### config.mk
export PLATFORM = asap7
export DESIGN_NAME = sfifo_rd_stream
export DESIGN_NICKNAME = d
export VERILOG_FILES = /design/src/rtl/sfifo_rd_stream_rd_lat_pipe.sv /design/src/rtl/sfifo_rd_stream.sv
export SDC_FILE = /design/constraint.sdc
export NUM_CORES = 1
export LEC_CHECK = 0
export BUFFER_PORTS_ARGS = -buffer_cell BUFx2_ASAP7_75t_R
export CORE_UTILIZATION = 50
export CORNER = TC
export CTS_CLUSTER_DIAMETER = 25
export CTS_CLUSTER_SIZE = 20
export DETAILED_ROUTE_END_ITERATION = 10
export GPL_ROUTABILITY_DRIVEN = 0
export PLACE_DENSITY = 0.78
export SYNTH_ARGS = -nofsm -noshare
export SYNTH_HDL_FRONTEND = slang
export SYNTH_SLANG_ARGS = --single-unit
### constraint.sdc
# times in ps, capacitances in fF
create_clock -name clk -period 240 [get_ports clk]
set_input_delay 60 -clock clk [delete_from_list [all_inputs] [get_ports clk]]
set_output_delay 60 -clock clk [all_outputs]
set_load 10 [all_outputs]
### src/rtl/sfifo_rd_stream_rd_lat_pipe.sv
// Valid shift register tracking FIFO reads whose data has not yet returned.
// cap_v marks the cycle in which fifo_rdat carries the word of an earlier read.
module rd_lat_pipe #(
    parameter int RD_LAT = 1
) (
    input  logic       clk,
    input  logic       rst_n,
    input  logic       clr,
    input  logic       ren,
    output logic       cap_v,
    output logic [1:0] inflight
);

    logic [RD_LAT-1:0] pipe_reg;

    always_ff @(posedge clk) begin
        if (!rst_n || clr) begin
            pipe_reg <= '0;
        end else begin
            pipe_reg[0] <= ren;
            for (int i = 1; i < RD_LAT; i++) begin
                pipe_reg[i] <= pipe_reg[i-1];
            end
        end
    end

    assign cap_v = pipe_reg[RD_LAT-1];

    always_comb begin
        inflight = '0;
        for (int i = 0; i < RD_LAT; i++) begin
            inflight = inflight + {1'b0, pipe_reg[i]};
        end
    end

endmodule

### src/rtl/sfifo_rd_stream.sv
// Read-side adapter turning the sfifo pull interface into a valid/ready stream.
// A credit-checked circular buffer of RD_LAT+1 entries hides the RAM read latency.
module sfifo_rd_stream #(
    parameter int WIDTH  = 8,
    parameter int RD_LAT = 1
) (
    input  logic             clk,
    input  logic             rst_n,
    input  logic             clr,
    input  logic             fifo_empty,
    output logic             fifo_ren,
    input  logic [WIDTH-1:0] fifo_rdat,
    output logic             m_valid,
    input  logic             m_ready,
    output logic [WIDTH-1:0] m_data,
    output logic [1:0]       buf_cnt
);

    localparam int BUF_DEPTH = RD_LAT + 1;
    localparam int PW        = (BUF_DEPTH > 1) ? $clog2(BUF_DEPTH) : 1;

    logic [WIDTH-1:0] buf_mem [BUF_DEPTH];
    logic [PW-1:0]    wr_ptr_reg;
    logic [PW-1:0]    rd_ptr_reg;
    logic [1:0]       buf_cnt_reg;
    logic             pop;
    logic             cap_v;
    logic [1:0]       inflight;
    logic [2:0]       pending;
    logic             credit_ok;

    // Depth can be 3, so the pointers wrap explicitly instead of overflowing.
    function automatic logic [PW-1:0] ptr_inc(input logic [PW-1:0] p);
        return (p == PW'(BUF_DEPTH - 1)) ? '0 : p + 1'b1;
    endfunction

    rd_lat_pipe #(
        .RD_LAT   (RD_LAT)
    ) u_rd_lat_pipe (
        .clk      (clk),
        .rst_n    (rst_n),
        .clr      (clr),
        .ren      (fifo_ren),
        .cap_v    (cap_v),
        .inflight (inflight)
    );

    assign m_valid = (buf_cnt_reg != 2'd0);
    assign m_data  = buf_mem[rd_ptr_reg];
    assign buf_cnt = buf_cnt_reg;
    assign pop     = m_valid & m_ready;

    // A pop in this cycle frees its entry in time for a read issued now.
    assign pending   = {1'b0, buf_cnt_reg} + {1'b0, inflight};
    assign credit_ok = pending < (3'(BUF_DEPTH) + {2'b00, pop});
    assign fifo_ren  = ~fifo_empty & ~clr & rst_n & credit_ok;

    always_ff @(posedge clk) begin
        if (!rst_n || clr) begin
            for (int i = 0; i < BUF_DEPTH; i++) begin
                buf_mem[i] <= '0;
            end
            wr_ptr_reg  <= '0;
            rd_ptr_reg  <= '0;
            buf_cnt_reg <= '0;
        end else begin
            if (cap_v) begin
                buf_mem[wr_ptr_reg] <= fifo_rdat;
                wr_ptr_reg          <= ptr_inc(wr_ptr_reg);
            end
            if (pop) begin
                rd_ptr_reg <= ptr_inc(rd_ptr_reg);
            end
            buf_cnt_reg <= buf_cnt_reg + {1'b0, cap_v} - {1'b0, pop};
        end
    end

    always_ff @(posedge clk) begin
        if (rst_n) begin
            assert ({1'b0, buf_cnt_reg} <= 3'(BUF_DEPTH))
                else $error("sfifo_rd_stream buffer overflow: buf_cnt=%0d", buf_cnt_reg);
        end
    end

endmodule

Word-level counts from Yosys, hierarchy flattened
Memory sizes are Yosys's and may differ from the RTL's. A register that Yosys moved wholly into a read port is not among the register bits.
Cells that the tools add are included.
{"block": "classes", "add_sub_neg": 6, "magnitude_cmp": 1, "muxes": 12, "bitwise": 6, "n_reduce_logical": 4}
{"op": "2-to-1 mux 1 bit", "n": 11}
{"op": "2-to-1 mux 8 bit", "n": 1}
{"op": "OR reduction 8 bit", "n": 1}
{"op": "bitwise AND 1 bit", "n": 4}
{"op": "adder 2 x 1 -> 3 bit", "n": 1}
{"op": "adder 2 x 1 -> 3 bit, first input constant", "n": 1}
{"op": "< comparator 3 bit", "n": 1}
{"op": "adder 1 bit, second input constant", "n": 2}
{"op": "adder 2 x 1 -> 2 bit", "n": 1}
{"op": "inverter 1 bit", "n": 2}
{"op": "nonzero test 2 bit", "n": 1}
{"op": "subtractor 2 x 1 -> 2 bit", "n": 1}
{"op": "zero test 1 bit", "n": 1}
{"op": "logical OR 1 bit", "n": 1}
{"block": "word_totals", "ff_bits": 5, "ramBits": 16, "out_inout_bits": 12, "mem_count": 1}
{"name": "buf_mem", "words": 2, "word_bits": 8, "read_ports": 1, "rd_ports_with_merged_regs": 1, "wr": 2, "line": "sfifo_rd_stream.sv:22", "rtl": "logic [WIDTH-1:0] buf_mem [BUF_DEPTH];"}

Logic depth before layout (Yosys ltp)
Gate-level depths: netlist (run 1).
{"block": "logic_depth", "word_depth": 6, "ltp_mapped": 4, "ltp_nobuf": 3}

By module
From an unflattened synthesis (run 1), not the netlist that was laid out.
{"block": "hier_totals", "hier_cells": 111, "area_unflattened_um2": 14.638}
{"module": "sfifo_rd_stream", "n_inst": 1, "cells_per_inst": 104, "area_each_um2": 13.953, "seq_area_each_um2": 6.124}
{"module": "rd_lat_pipe", "n_inst": 1, "cells_per_inst": 7, "area_each_um2": 0.685, "seq_area_each_um2": 0.292}

Least setup slack after synthesis (run 1)
OpenSTA, ideal clock, no wires.
{"block": "synth_path", "path_type": "flip-flop to output port", "start": "register buf_cnt_reg[0] (netlist: buf_cnt[0])", "end": "output port fifo_ren", "arrival_ps": 174.6, "required_time_ps": 180.0, "path_slack_ps": 5.4, "stages_incl_launch_ff": 4, "n_path_buf": 0, "cell_sequence": "DFFHQNx1 OR2x2 AOI22x1 NOR2x1"}
{"block": "synth_between", "elab_chain_len": 5}
{"item": "start: declaration", "line": "sfifo_rd_stream.sv:25", "rtl": "logic [1:0] buf_cnt_reg;"}
{"item": "start signal: assignment", "line": "sfifo_rd_stream.sv:74", "rtl": "buf_cnt_reg <= buf_cnt_reg + {1'b0, cap_v} - {1'b0, pop};"}
{"item": "nonzero test 2 bit", "line": "sfifo_rd_stream.sv:48", "rtl": "assign m_valid = (buf_cnt_reg != 2'd0);"}
{"item": "bitwise AND 1 bit", "line": "sfifo_rd_stream.sv:51", "rtl": "assign pop = m_valid & m_ready;"}
{"item": "adder 2 x 1 -> 3 bit", "line": "sfifo_rd_stream.sv:55", "rtl": "assign credit_ok = pending < (3'(BUF_DEPTH) + {2'b00, pop});"}
{"item": "< comparator 3 bit *", "line": "sfifo_rd_stream.sv:55"}
{"item": "bitwise AND 1 bit *", "line": "sfifo_rd_stream.sv:56", "rtl": "assign fifo_ren = ~fifo_empty & ~clr & rst_n & credit_ok;"}
{"item": "end: declaration", "line": "sfifo_rd_stream.sv:11", "rtl": "output logic fifo_ren,"}
Mark *: on every way between the ends. The rest lies on a longest branch, timed or not.

Worst setup path after layout (run 1)
Ends and elaborated chain as after synthesis.

==> results of run 1 <==
==> layout make-up <==
class	count	area, um^2	share of cell area (%)
Sequential cell	22	6.42	34.1
Multi-Input combinational cell	55	6.30	33.5
Timing Repair Buffer	35	3.70	19.7
Tap cell	38	1.11	5.89
Inverter	22	1.01	5.34
Clock buffer	3	0.219	1.16
Clock inverter	1	0.0729	0.387
==> placed cells by master, fill, tap and decap left out, drive strengths merged, types with 3 or more instances in the layout <==
| cell | count |
|---|---|
| DFFHQN | 22 |
| AND3 | 3 |
| AO22 | 16 |
| NAND2 | 9 |
| OA21 | 12 |
| INV | 23 |
| BUF | 38 |
==> critical path: stages, from the launching register on <==
cell and delay (ps):
DFFHQNx1 66, OR2x2 31, AOI22x1 19, NOR2x1 16
BUFx6f 25
==> power by group <==
| group | switching [mW] | internal, mW | total [mW] |
|---|---|---|---|
| Clock | 0.0346 | 0.0148 | 0.0494 |
| Sequential | 0.000804 | 0.109 | 0.110 |
| Combinational | 0.0136 | 0.0113 | 0.0249 |
| Total | 0.0490 | 0.135 | 0.184 |
==> kinds of logic (layout without fill, tap and decap cells) <==
kind of cell,Yosys count,in the layout,synth area share [%]
AOI/OAI and AO/OA,34,34,30.0
buffers and inverters,26,61,10.3
DFF,22,22,45.3
and+or+nand+nor,20,20,13.2
xor gates and xnor gates,1,1,1.23
==> per-layer routing <==
| metal | vias to the layer above | wire [um] |
|---|---|---|
| M4 | 18 | 16 |
| M6 | 0 | 0 |
| M5 | 0 | 18 |
| M7 | - | 0 |
| M2 | 503 | 93 |
| M1 | 413 | - |
| M3 | 48 | 106 |
==> worst max path at each step <==
stage                from        to  slack [ps]  cells past startpoint
6_report       buf_cnt[0]  fifo_ren         -26                      4
5_1_grt        buf_cnt[0]  fifo_ren         -33                      4
4_1_cts        buf_cnt[0]  fifo_ren         -25                      4
3_5_place_dp      m_ready  fifo_ren           6                      5
3_3_place_gp      m_ready  fifo_ren           6                      5
2_1_floorplan  buf_cnt[0]  fifo_ren           5                      3
==> cells in the mapped netlist, drive strengths merged <==
master	instances
AND2	1
AND3	3
AND4	2
AO21	1
AO22	16
AOI21	2
AOI22	1
BUF	4
DFFHQN	22
INV	22
NAND2	9
NOR2	2
OA21	12
OA211	2
OR2	1
OR3	2
XNOR2	1
==> what timing repair did <==
| item | CTS | global route |
|---|---|---|
| gates cloned | 0 | 0 |
| setup buffers | 1 | 3 |
| hold endpoints to repair | 0 | 0 |
| resized for setup | 34 | 4 |
| pin swaps | 2 | 2 |
| endpoints found under the setup margin | 12 | 12 |
==> flow_metrics.env, run 1 <==
export IMPL_groute_layer_m2_usage_pct=12.6
export IMPL_first_pass_iters=3
export IMPL_nFillCells=146
export IMPL_avgViaCountPerCell=5.58
export IMPL_placed_cell_area_um2=17.2
export IMPL_setup_viol=10
export IMPL_period_share_pct=111
export IMPL_path_clk_slew_ps=40
export IMPL_floorplan_die_height_um=7.32
export IMPL_top_level_ports=25
export IMPL_final_core_util_pct=69.3
export IMPL_report_final_slew_viol_count=0
export IMPL_crit_reg2reg_capture="rd_ptr_reg"
export IMPL_synthToLayoutAreaGrowth_pct=32.8
export IMPL_timing_critical_path_required_ps=180
export IMPL_floorplan_initialDensity_pct=52.2
export IMPL_cts_hold_repair_buffers=0
export IMPL_drt_total_wl_um=234
export IMPL_power_per_cell_area_nw_per_um2=9780
export IMPL_setup_repair_after_global_routing_missed_its_margin="true"
export IMPL_drt_iter0_markers=6
export IMPL_synth_top_cells_by_area="DFFHQNx1 45%, AO22x2 16%, OA21x2 8.6%"
export IMPL_placeableCoreArea_um2=27.1
export IMPL_insertion_delay_ps=48
export IMPL_syn_instance_count=103
export IMPL_top_usage_layer="M2"
export IMPL_placed_cells_incl_taps=168
export IMPL_timing_hold_violations_final=0
export IMPL_period_minus_slack_ps=266
export IMPL_setup_tns_final_ps=-188
export IMPL_worstSetupEndpointType="primary output"
export IMPL_placementRows=19
export IMPL_finalNonFillerCells=176
export IMPL_final_setup_skew_ps=3.28
export IMPL_routedWlPerCell_um=1.33
export IMPL_p_leak_nw=21.1
export IMPL_netlist_area_before_placement_um2=14.2
export IMPL_failed_checks="setup timing"
export IMPL_cts_htree_levels=1
export IMPL_total_power_mw=0.184
export IMPL_final_hold_worst_slack_ps=24.1
export IMPL_buffer_ports_inserted=24
export IMPL_timing_max_cap_violations=0
export IMPL_grt_pass1_vias=1008
export IMPL_crit_fanout=3
export IMPL_largest_register_ff_count=16
export IMPL_dp_worst_setup_slack_ps=5.56
export IMPL_route_vias_total=982
export IMPL_finalWorstSetupSlack_ps=-25.7
export IMPL_startpoint_type="flop"
export IMPL_r2r_start="buf_cnt[1]"
export IMPL_post_synth_cell_area_avg_um2=0.138
export IMPL_post_synth_top_area_fraction_pct=45.3
export IMPL_congestion_overflow_gr=0
export IMPL_ys_warn_count=1
export IMPL_clock_tree_buffer_depth=2
export IMPL_antenna_left=0
export IMPL_yosys_register_bits=22
export IMPL_worst_endpoint_arrival_ps=206
export IMPL_detailedPlacementHpwl_um=168
export IMPL_cts_sinks=22
export IMPL_design_die_area_um2=53.6
export IMPL_post_route_cell_area_um2=18.8
export IMPL_status="finished, violations left"
export IMPL_horiz_die_dim_um=7.32
export IMPL_end_point_of_the_most_critical_hold_path="buf_mem[1][1]"
export IMPL_setup_worst_path_class="flop to primary output"
export IMPL_synth_fp_nets=116
export IMPL_holdCritStartpoint="fifo_rdat[1]"
export IMPL_max_slew_margin_rel_pct=87.5
export IMPL_ys_seq_area_share_pct=45.3
export IMPL_drc=0
export IMPL_peakVddDrop_v=0.00622
export IMPL_transition_time_of_the_tightest_slew_check_pin_ps=40.1
export IMPL_netlist_cell_type_count=20
export IMPL_min_delay_path_class="primary input to flop"
export IMPL_cts_root_buf="BUFx2"
export IMPL_wire_length_of_the_first_global_routing_pass_um=401
export IMPL_cts_tree="built"
export IMPL_tritoncts_num_buffers=3
export IMPL_finalNetCount=152
export IMPL_global_routing_usage_on_m4_pct=2.01
export IMPL_hold_path_cell_count=2
export IMPL_diode_insertion_count_for_antenna_repair=0
export IMPL_gr_usage_m3_pct=11.7
export IMPL_layout_cell_share_with_drive_strength_beyond_1_pct=55.8
export IMPL_grt_usage_pct=5.95
export IMPL_synth_largest_area_cell="DFFHQNx1"
export IMPL_r2r_worst_path_cells=7
export IMPL_rrSetupSlack_ps=26
export IMPL_fmax_ghz=3.76
export IMPL_grt_start_max_net_pins=17
No activity file was read; power rests on OpenSTA's default activity.
==> run 2, diff against run 1 <==
- ABC_AREA: not set -> 1
- CORE_ASPECT_RATIO: not set -> 2
- PLACE_DENSITY: 0.78 -> 0.76
- SKIP_LAST_GASP: not set -> 1
==> flow_metrics.env, run 2 <==
export IMPL_setup_worst_path_class="flop to primary output"
export IMPL_peakVddDrop_v=0.00326
export IMPL_worst_endpoint_arrival_ps=211
export IMPL_route_vias_total=1164
export IMPL_clock_tree_buffer_depth=2
export IMPL_avgViaCountPerCell=5.13
export IMPL_layout_cell_share_with_drive_strength_beyond_1_pct=37.0
export IMPL_netlist_cell_type_count=21
export IMPL_drt_iter0_markers=11
export IMPL_synthArstFlopShare_pct=0
export IMPL_final_common_cell="NAND3x1"
export IMPL_synthToLayoutAreaGrowth_pct=31.3
export IMPL_post_synth_top_area_fraction_pct=35.0
export IMPL_period_minus_slack_ps=271
export IMPL_floorplan_initialDensity_pct=52.0
export IMPL_yosys_register_bits=22
export IMPL_startpoint_type="flop"
export IMPL_grt_start_max_net_pins=13
export IMPL_design_die_area_um2=66.3
export IMPL_top_ff_cell_synth="DFFHQNx1"
export IMPL_synth_top_cells_by_count="25 x NAND3x1, 22 x DFFHQNx1, 14 x INVx1, 13 x NOR2x1, 12 x OAI21x1"
export IMPL_report_final_slew_viol_count=0
export IMPL_insertion_delay_ps=48
export IMPL_transition_time_of_the_tightest_slew_check_pin_ps=68.8
export IMPL_synth_top_cells_by_area="DFFHQNx1 35%, NAND3x1 22%, OAI21x1 7.6%"
export IMPL_setup_tns_final_ps=-245
export IMPL_detailedPlacementHpwl_um=228
export IMPL_ys_warn_count=1
export IMPL_timing_max_cap_violations=0
export IMPL_top_level_ports=25
export IMPL_drc=0
export IMPL_ys_seq_area_share_pct=35.0
export IMPL_finalNetCount=180
export IMPL_crit_reg2reg_capture="buf_mem[0][4]"
export IMPL_power_per_cell_area_nw_per_um2=7750
export IMPL_synth_largest_area_cell="DFFHQNx1"
export IMPL_synth_fp_nets=141
export IMPL_wire_length_of_the_first_global_routing_pass_um=511
export IMPL_grt_usage_pct=6.02
export IMPL_min_delay_path_class="primary input to flop"
export IMPL_cts_tree="built"
export IMPL_buffer_ports_inserted=24
export IMPL_hold_path_cell_count=3
export IMPL_rrSetupSlack_ps=42
export IMPL_tritoncts_num_buffers=3
export IMPL_status="finished, violations left"
export IMPL_yosysMostFrequentCell="NAND3x1"
export IMPL_cts_sinks=22
export IMPL_r2r_start="u_rd_lat_pipe.cap_v"
export IMPL_holdCritStartpoint="fifo_empty"
export IMPL_cts_htree_levels=1
export IMPL_layout_area_seq_um2=6.43
export IMPL_routedWlPerCell_um=1.36
export IMPL_congestion_overflow_gr=0
export IMPL_failed_checks="setup timing"
export IMPL_cts_root_buf="BUFx2"
export IMPL_path_clk_slew_ps=36
export IMPL_timing_hold_violations_final=0
export IMPL_grt_pass1_vias=1286
export IMPL_max_slew_margin_rel_pct=78.5
export IMPL_total_power_mw=0.186
export IMPL_p_leak_nw=23.7
export IMPL_netlist_area_before_placement_um2=18.3
export IMPL_post_synth_cell_area_avg_um2=0.143
export IMPL_first_pass_iters=3
export IMPL_placeableCoreArea_um2=35.3
export IMPL_setup_viol=10
export IMPL_final_setup_skew_ps=4.22
export IMPL_fmax_ghz=3.70
export IMPL_crit_fanout=2
export IMPL_multi_input_comb_area_um2=10.4
export IMPL_timing_critical_path_required_ps=180
export IMPL_floorplan_die_height_um=10.6
export IMPL_end_point_of_the_most_critical_hold_path="u_rd_lat_pipe.cap_v"
export IMPL_antenna_left=0
export IMPL_syn_instance_count=128
export IMPL_layout_common_cells="24 x NAND3x1, 21 x DFFHQNx1, 17 x BUFx6f"
export IMPL_horiz_die_dim_um=6.28
export IMPL_finalWorstSetupSlack_ps=-30.6
export IMPL_diode_insertion_count_for_antenna_repair=0
export IMPL_period_share_pct=113
export IMPL_worstSetupEndpointType="primary output"
export IMPL_r2r_worst_path_cells=5
export IMPL_placementRows=31
export IMPL_nFillCells=182
export IMPL_setup_repair_after_global_routing_missed_its_margin="true"
export IMPL_largest_register_ff_count=16
export IMPL_drt_total_wl_um=308
run 2: cell count changes after synthesis, sizes merged, moves of 3 or more:
| cell | change |
|---|---|
| AO21 | +7 |
| AO22 | -16 |
| BUF | +3 |
| INV | -6 |
| NAND2 | +4 |
| NAND3 | +25 |
| NOR2 | +14 |
| OA21 | -12 |
| OAI21 | +12 |
run 2: through the flow:
stage / worst slack (ps) / hold WS (ps) / std cells / utilization, % / area (um^2)
2_1_floorplan: -0.949 / 52.1 / 128 / - / 18.3
3_3_place_gp: -5.28 / 53.2 / 214 / 61.3 / 21.6
3_5_place_dp: -7.67 / 53.7 / 214 / 61.3 / 21.6
4_1_cts: -30.2 / 33.9 / 224 / 67.1 / 23.6
5_1_grt: -40.0 / 32.0 / 227 / 68.2 / 24.1
6_report: -30.6 / 34.0 / 227 / 68.2 / 24.1
run 2: kinds of logic after synthesis:
family / Yosys count / synth area share, %
AOI/OAI and AO/OA: 24 / 14.0
xor gates and xnor gates: 1 / 0.875
buffers and inverters: 23 / 10.5
DFF: 22 / 35.0
and+or+nand+nor: 58 / 39.6
run 2: worst max-delay path by stage:
stage | from | endpoint | slack (ps)
floorplan | flop | m_data[1] | -0.9
global placement | m_ready | fifo_ren | -5
detailed placement | m_ready | fifo_ren | -8
CTS | u_rd_lat_pipe.cap_v | fifo_ren | -30
global route | buf_cnt[0] | fifo_ren | -40
finish | u_rd_lat_pipe.cap_v | fifo_ren | -31
run 2: final cells by class:
type	instances	share of cell area [%]
clock buffer	3	0.909
timing repair buffer	41	18.4
inverter	16	3.21
multi-input combinational	83	43.3
sequential	22	26.7
tap	62	7.52
run 2: metal layers:
layer	GRT usage [%]	up-vias	wire, um
M6	0	0	0
M1	-	486	-
M4	2.03	16	17
M5	3.12	0	18
M7	0	-	0
M3	14.3	40	176
M2	9.41	622	97
run 2: power breakdown:
part / switching, mW / internal, mW / total [mW]
combinational: 0.0208 / 0.0111 / 0.0318
sequential: 0.000860 / 0.109 / 0.110
clock: 0.0316 / 0.0131 / 0.0447
total: 0.0532 / 0.133 / 0.186
run 2: timing repair:
| item | in CTS | in global routing |
|---|---|---|
| setup buffers | 6 | 3 |
| endpoints found under the setup margin | 12 | 12 |
| endpoints found under the hold margin | 0 | 0 |
| pin swaps | 2 | 3 |
| gates resized for setup | 40 | 3 |
| gates cloned | 1 | 0 |
| hold buffers | 0 | 0 |
run 2: critical path, cell delays in order (launching register included):
cell	delay, ps
DFFHQNx1	67
NOR2x1	19
NAND2x1	18
NAND2x1	15
AOI21x1	17
BUFx6f	25
==> run 3, diff against run 2 <==
- REMOVE_ABC_BUFFERS: not set -> 1
- clock period: 240 -> 321 ps (I/O delays scaled with it)
==> flow_metrics.env, run 3 (synthesis gave the netlist of run 2 again) <==
export IMPL_drt_iter0_markers=30
export IMPL_rrSetupSlack_ps=107
export IMPL_finalNetCount=169
export IMPL_combPwrFrac_pct=14.3
export IMPL_cts_htree_levels=1
export IMPL_m4RoutedLength_um=15
export IMPL_clock_tree_buffer_depth=2
export IMPL_peakVddDrop_v=0.00159
export IMPL_r2r_start="u_rd_lat_pipe.cap_v"
export IMPL_r2r_worst_path_cells=5
export IMPL_end_point_of_the_most_critical_hold_path="buf_mem[1][2]"
export IMPL_layout_cell_share_with_drive_strength_beyond_1_pct=28.4
export IMPL_seqPwrFrac_pct=57.8
export IMPL_antenna_left=0
export IMPL_timing_critical_path_required_ps=241
export IMPL_top_level_ports=25
export IMPL_setup_viol=0
export IMPL_m3_length_um=147
export IMPL_worst_endpoint_arrival_ps=228
export IMPL_placeableCoreArea_um2=35.3
export IMPL_setup_tns_final_ps=0
export IMPL_avgViaCountPerCell=5.15
export IMPL_setup_repair_after_global_routing_missed_its_margin="false"
export IMPL_route_vias_total=1118
export IMPL_tritoncts_num_buffers=3
export IMPL_startpoint_type="flop"
export IMPL_hold_path_cell_count=1
export IMPL_total_power_mw=0.142
export IMPL_floorplan_die_height_um=10.6
export IMPL_finalNonFillerCells=217
export IMPL_buffer_ports_inserted=24
export IMPL_grt_start_max_net_pins=17
export IMPL_clock_power_share_pct=27.9
export IMPL_largest_register_ff_count=16
export IMPL_diode_insertion_count_for_antenna_repair=0
export IMPL_drt_total_wl_um=269
export IMPL_design_die_area_um2=66.3
export IMPL_netSwitchingPower_mw=0.0395
export IMPL_congestion_overflow_gr=0
export IMPL_drc=0
export IMPL_wire_length_of_the_first_global_routing_pass_um=465
export IMPL_min_delay_path_class="flop to flop"
export IMPL_insertion_delay_ps=47
export IMPL_cts_sinks=22
export IMPL_power_switching_share_pct=27.7
export IMPL_placementRows=31
export IMPL_cts_tree="built"
export IMPL_fmax_ghz=3.25
export IMPL_max_slew_margin_rel_pct=77.7
export IMPL_m2_length_um=95
export IMPL_grt_pass1_vias=1149
export IMPL_cts_root_buf="BUFx2"
export IMPL_crit_fanout=5
export IMPL_holdCritStartpoint="buf_mem[1][2]"
export IMPL_final_common_cell="BUFx2"
export IMPL_period_minus_slack_ps=308
export IMPL_horiz_die_dim_um=6.28
export IMPL_internal_power_mw=0.103
export IMPL_synthToLayoutAreaGrowth_pct=17.9
export IMPL_timing_max_cap_violations=0
export IMPL_path_clk_slew_ps=37
export IMPL_crit_reg2reg_capture="buf_mem[1][5]"
export IMPL_cts_hold_repair_buffers=0
export IMPL_p_leak_nw=17.6
export IMPL_first_pass_iters=2
export IMPL_period_share_pct=96.0
export IMPL_multi_input_comb_area_um2=9.99
export IMPL_layout_area_seq_um2=6.43
export IMPL_detailedPlacementHpwl_um=224
export IMPL_nFillCells=203
export IMPL_timing_hold_violations_final=0
export IMPL_status="complete, no violations"
export IMPL_final_setup_skew_ps=3.39
export IMPL_placed_cells_incl_taps=212
export IMPL_grt_usage_pct=5.36
export IMPL_layout_common_cells="26 x BUFx2, 25 x NAND3x1, 21 x DFFHQNx1"
export IMPL_transition_time_of_the_tightest_slew_check_pin_ps=71.4
export IMPL_power_per_cell_area_nw_per_um2=6590
export IMPL_worstSetupEndpointType="primary output"
export IMPL_setup_worst_path_class="flop to primary output"
export IMPL_routedWlPerCell_um=1.24
export IMPL_report_final_slew_viol_count=0
export IMPL_floorplan_initialDensity_pct=52.0
run 3: changes by cell type in the layout (fill, tap and decap cells not counted), sizes merged:
cell / delta
BUF: -10
run 3: worst max path at each step:
stage                         from  endpoint
2_1_floorplan  u_rd_lat_pipe.cap_v  fifo_ren
3_3_place_gp               m_ready  fifo_ren
3_5_place_dp               m_ready  fifo_ren
4_1_cts        u_rd_lat_pipe.cap_v  fifo_ren
5_1_grt        u_rd_lat_pipe.cap_v  fifo_ren
6_report       u_rd_lat_pipe.cap_v  fifo_ren
run 3: area by class of cell:
type / instances / area share [%]
clock buffers: 4 / 1.55
flip-flops and latches: 22 / 29.8
multi-input cells: 83 / 46.2
repair buffers: 30 / 10.6
inverters: 16 / 3.51
well taps: 62 / 8.37
run 3: worst max-delay path, cell delays in order (launching register included):
cell and delay (ps):
DFFHQNx2 76, NOR2x1 20, NAND2x1 20, NAND2x1 17
AOI21x1 14, BUFx3 31
run 3: power groups by stage:
| stage | combinational, mW | clock (mW) | sequential, mW |
|---|---|---|---|
| after floorplan | 0.0124 | 0 | 0.0866 |
| after global placement | 0.0199 | 0 | 0.0860 |
| after detailed placement | 0.0202 | 0 | 0.0860 |
| after CTS | 0.0202 | 0.0404 | 0.0823 |
| after global routing | 0.0212 | 0.0431 | 0.0823 |
| final | 0.0204 | 0.0397 | 0.0823 |
run 3: routing by layer:
layer	up-vias	share of wire [%]	GRT usage [%]
M1	466	-	-
M2	597	35	9.51
M3	38	55	11.9
M4	17	5.6	1.85
M5	0	4.5	2.68
M6	0	0	0
M7	-	0	0
run 3: stage by stage:
stage / util [%] / instance area (um^2) / hold slack [ps] / setup WS [ps]
floorplan: - / 17.2 / 52.3 / 36.3
CTS: 61.0 / 21.5 / 52.4 / 3.08
global placement: 60.0 / 21.2 / 53.3 / 32.5
global route: 61.3 / 21.6 / 51.7 / 2.65
detailed placement: 60.0 / 21.2 / 53.7 / 30.3
finish: 61.3 / 21.6 / 52.0 / 12.9
run 3: timing repair:
item,CTS,global route
endpoints found under the setup margin,1,1
setup buffers,0,1
cloned,0,0
resized for setup,1,1
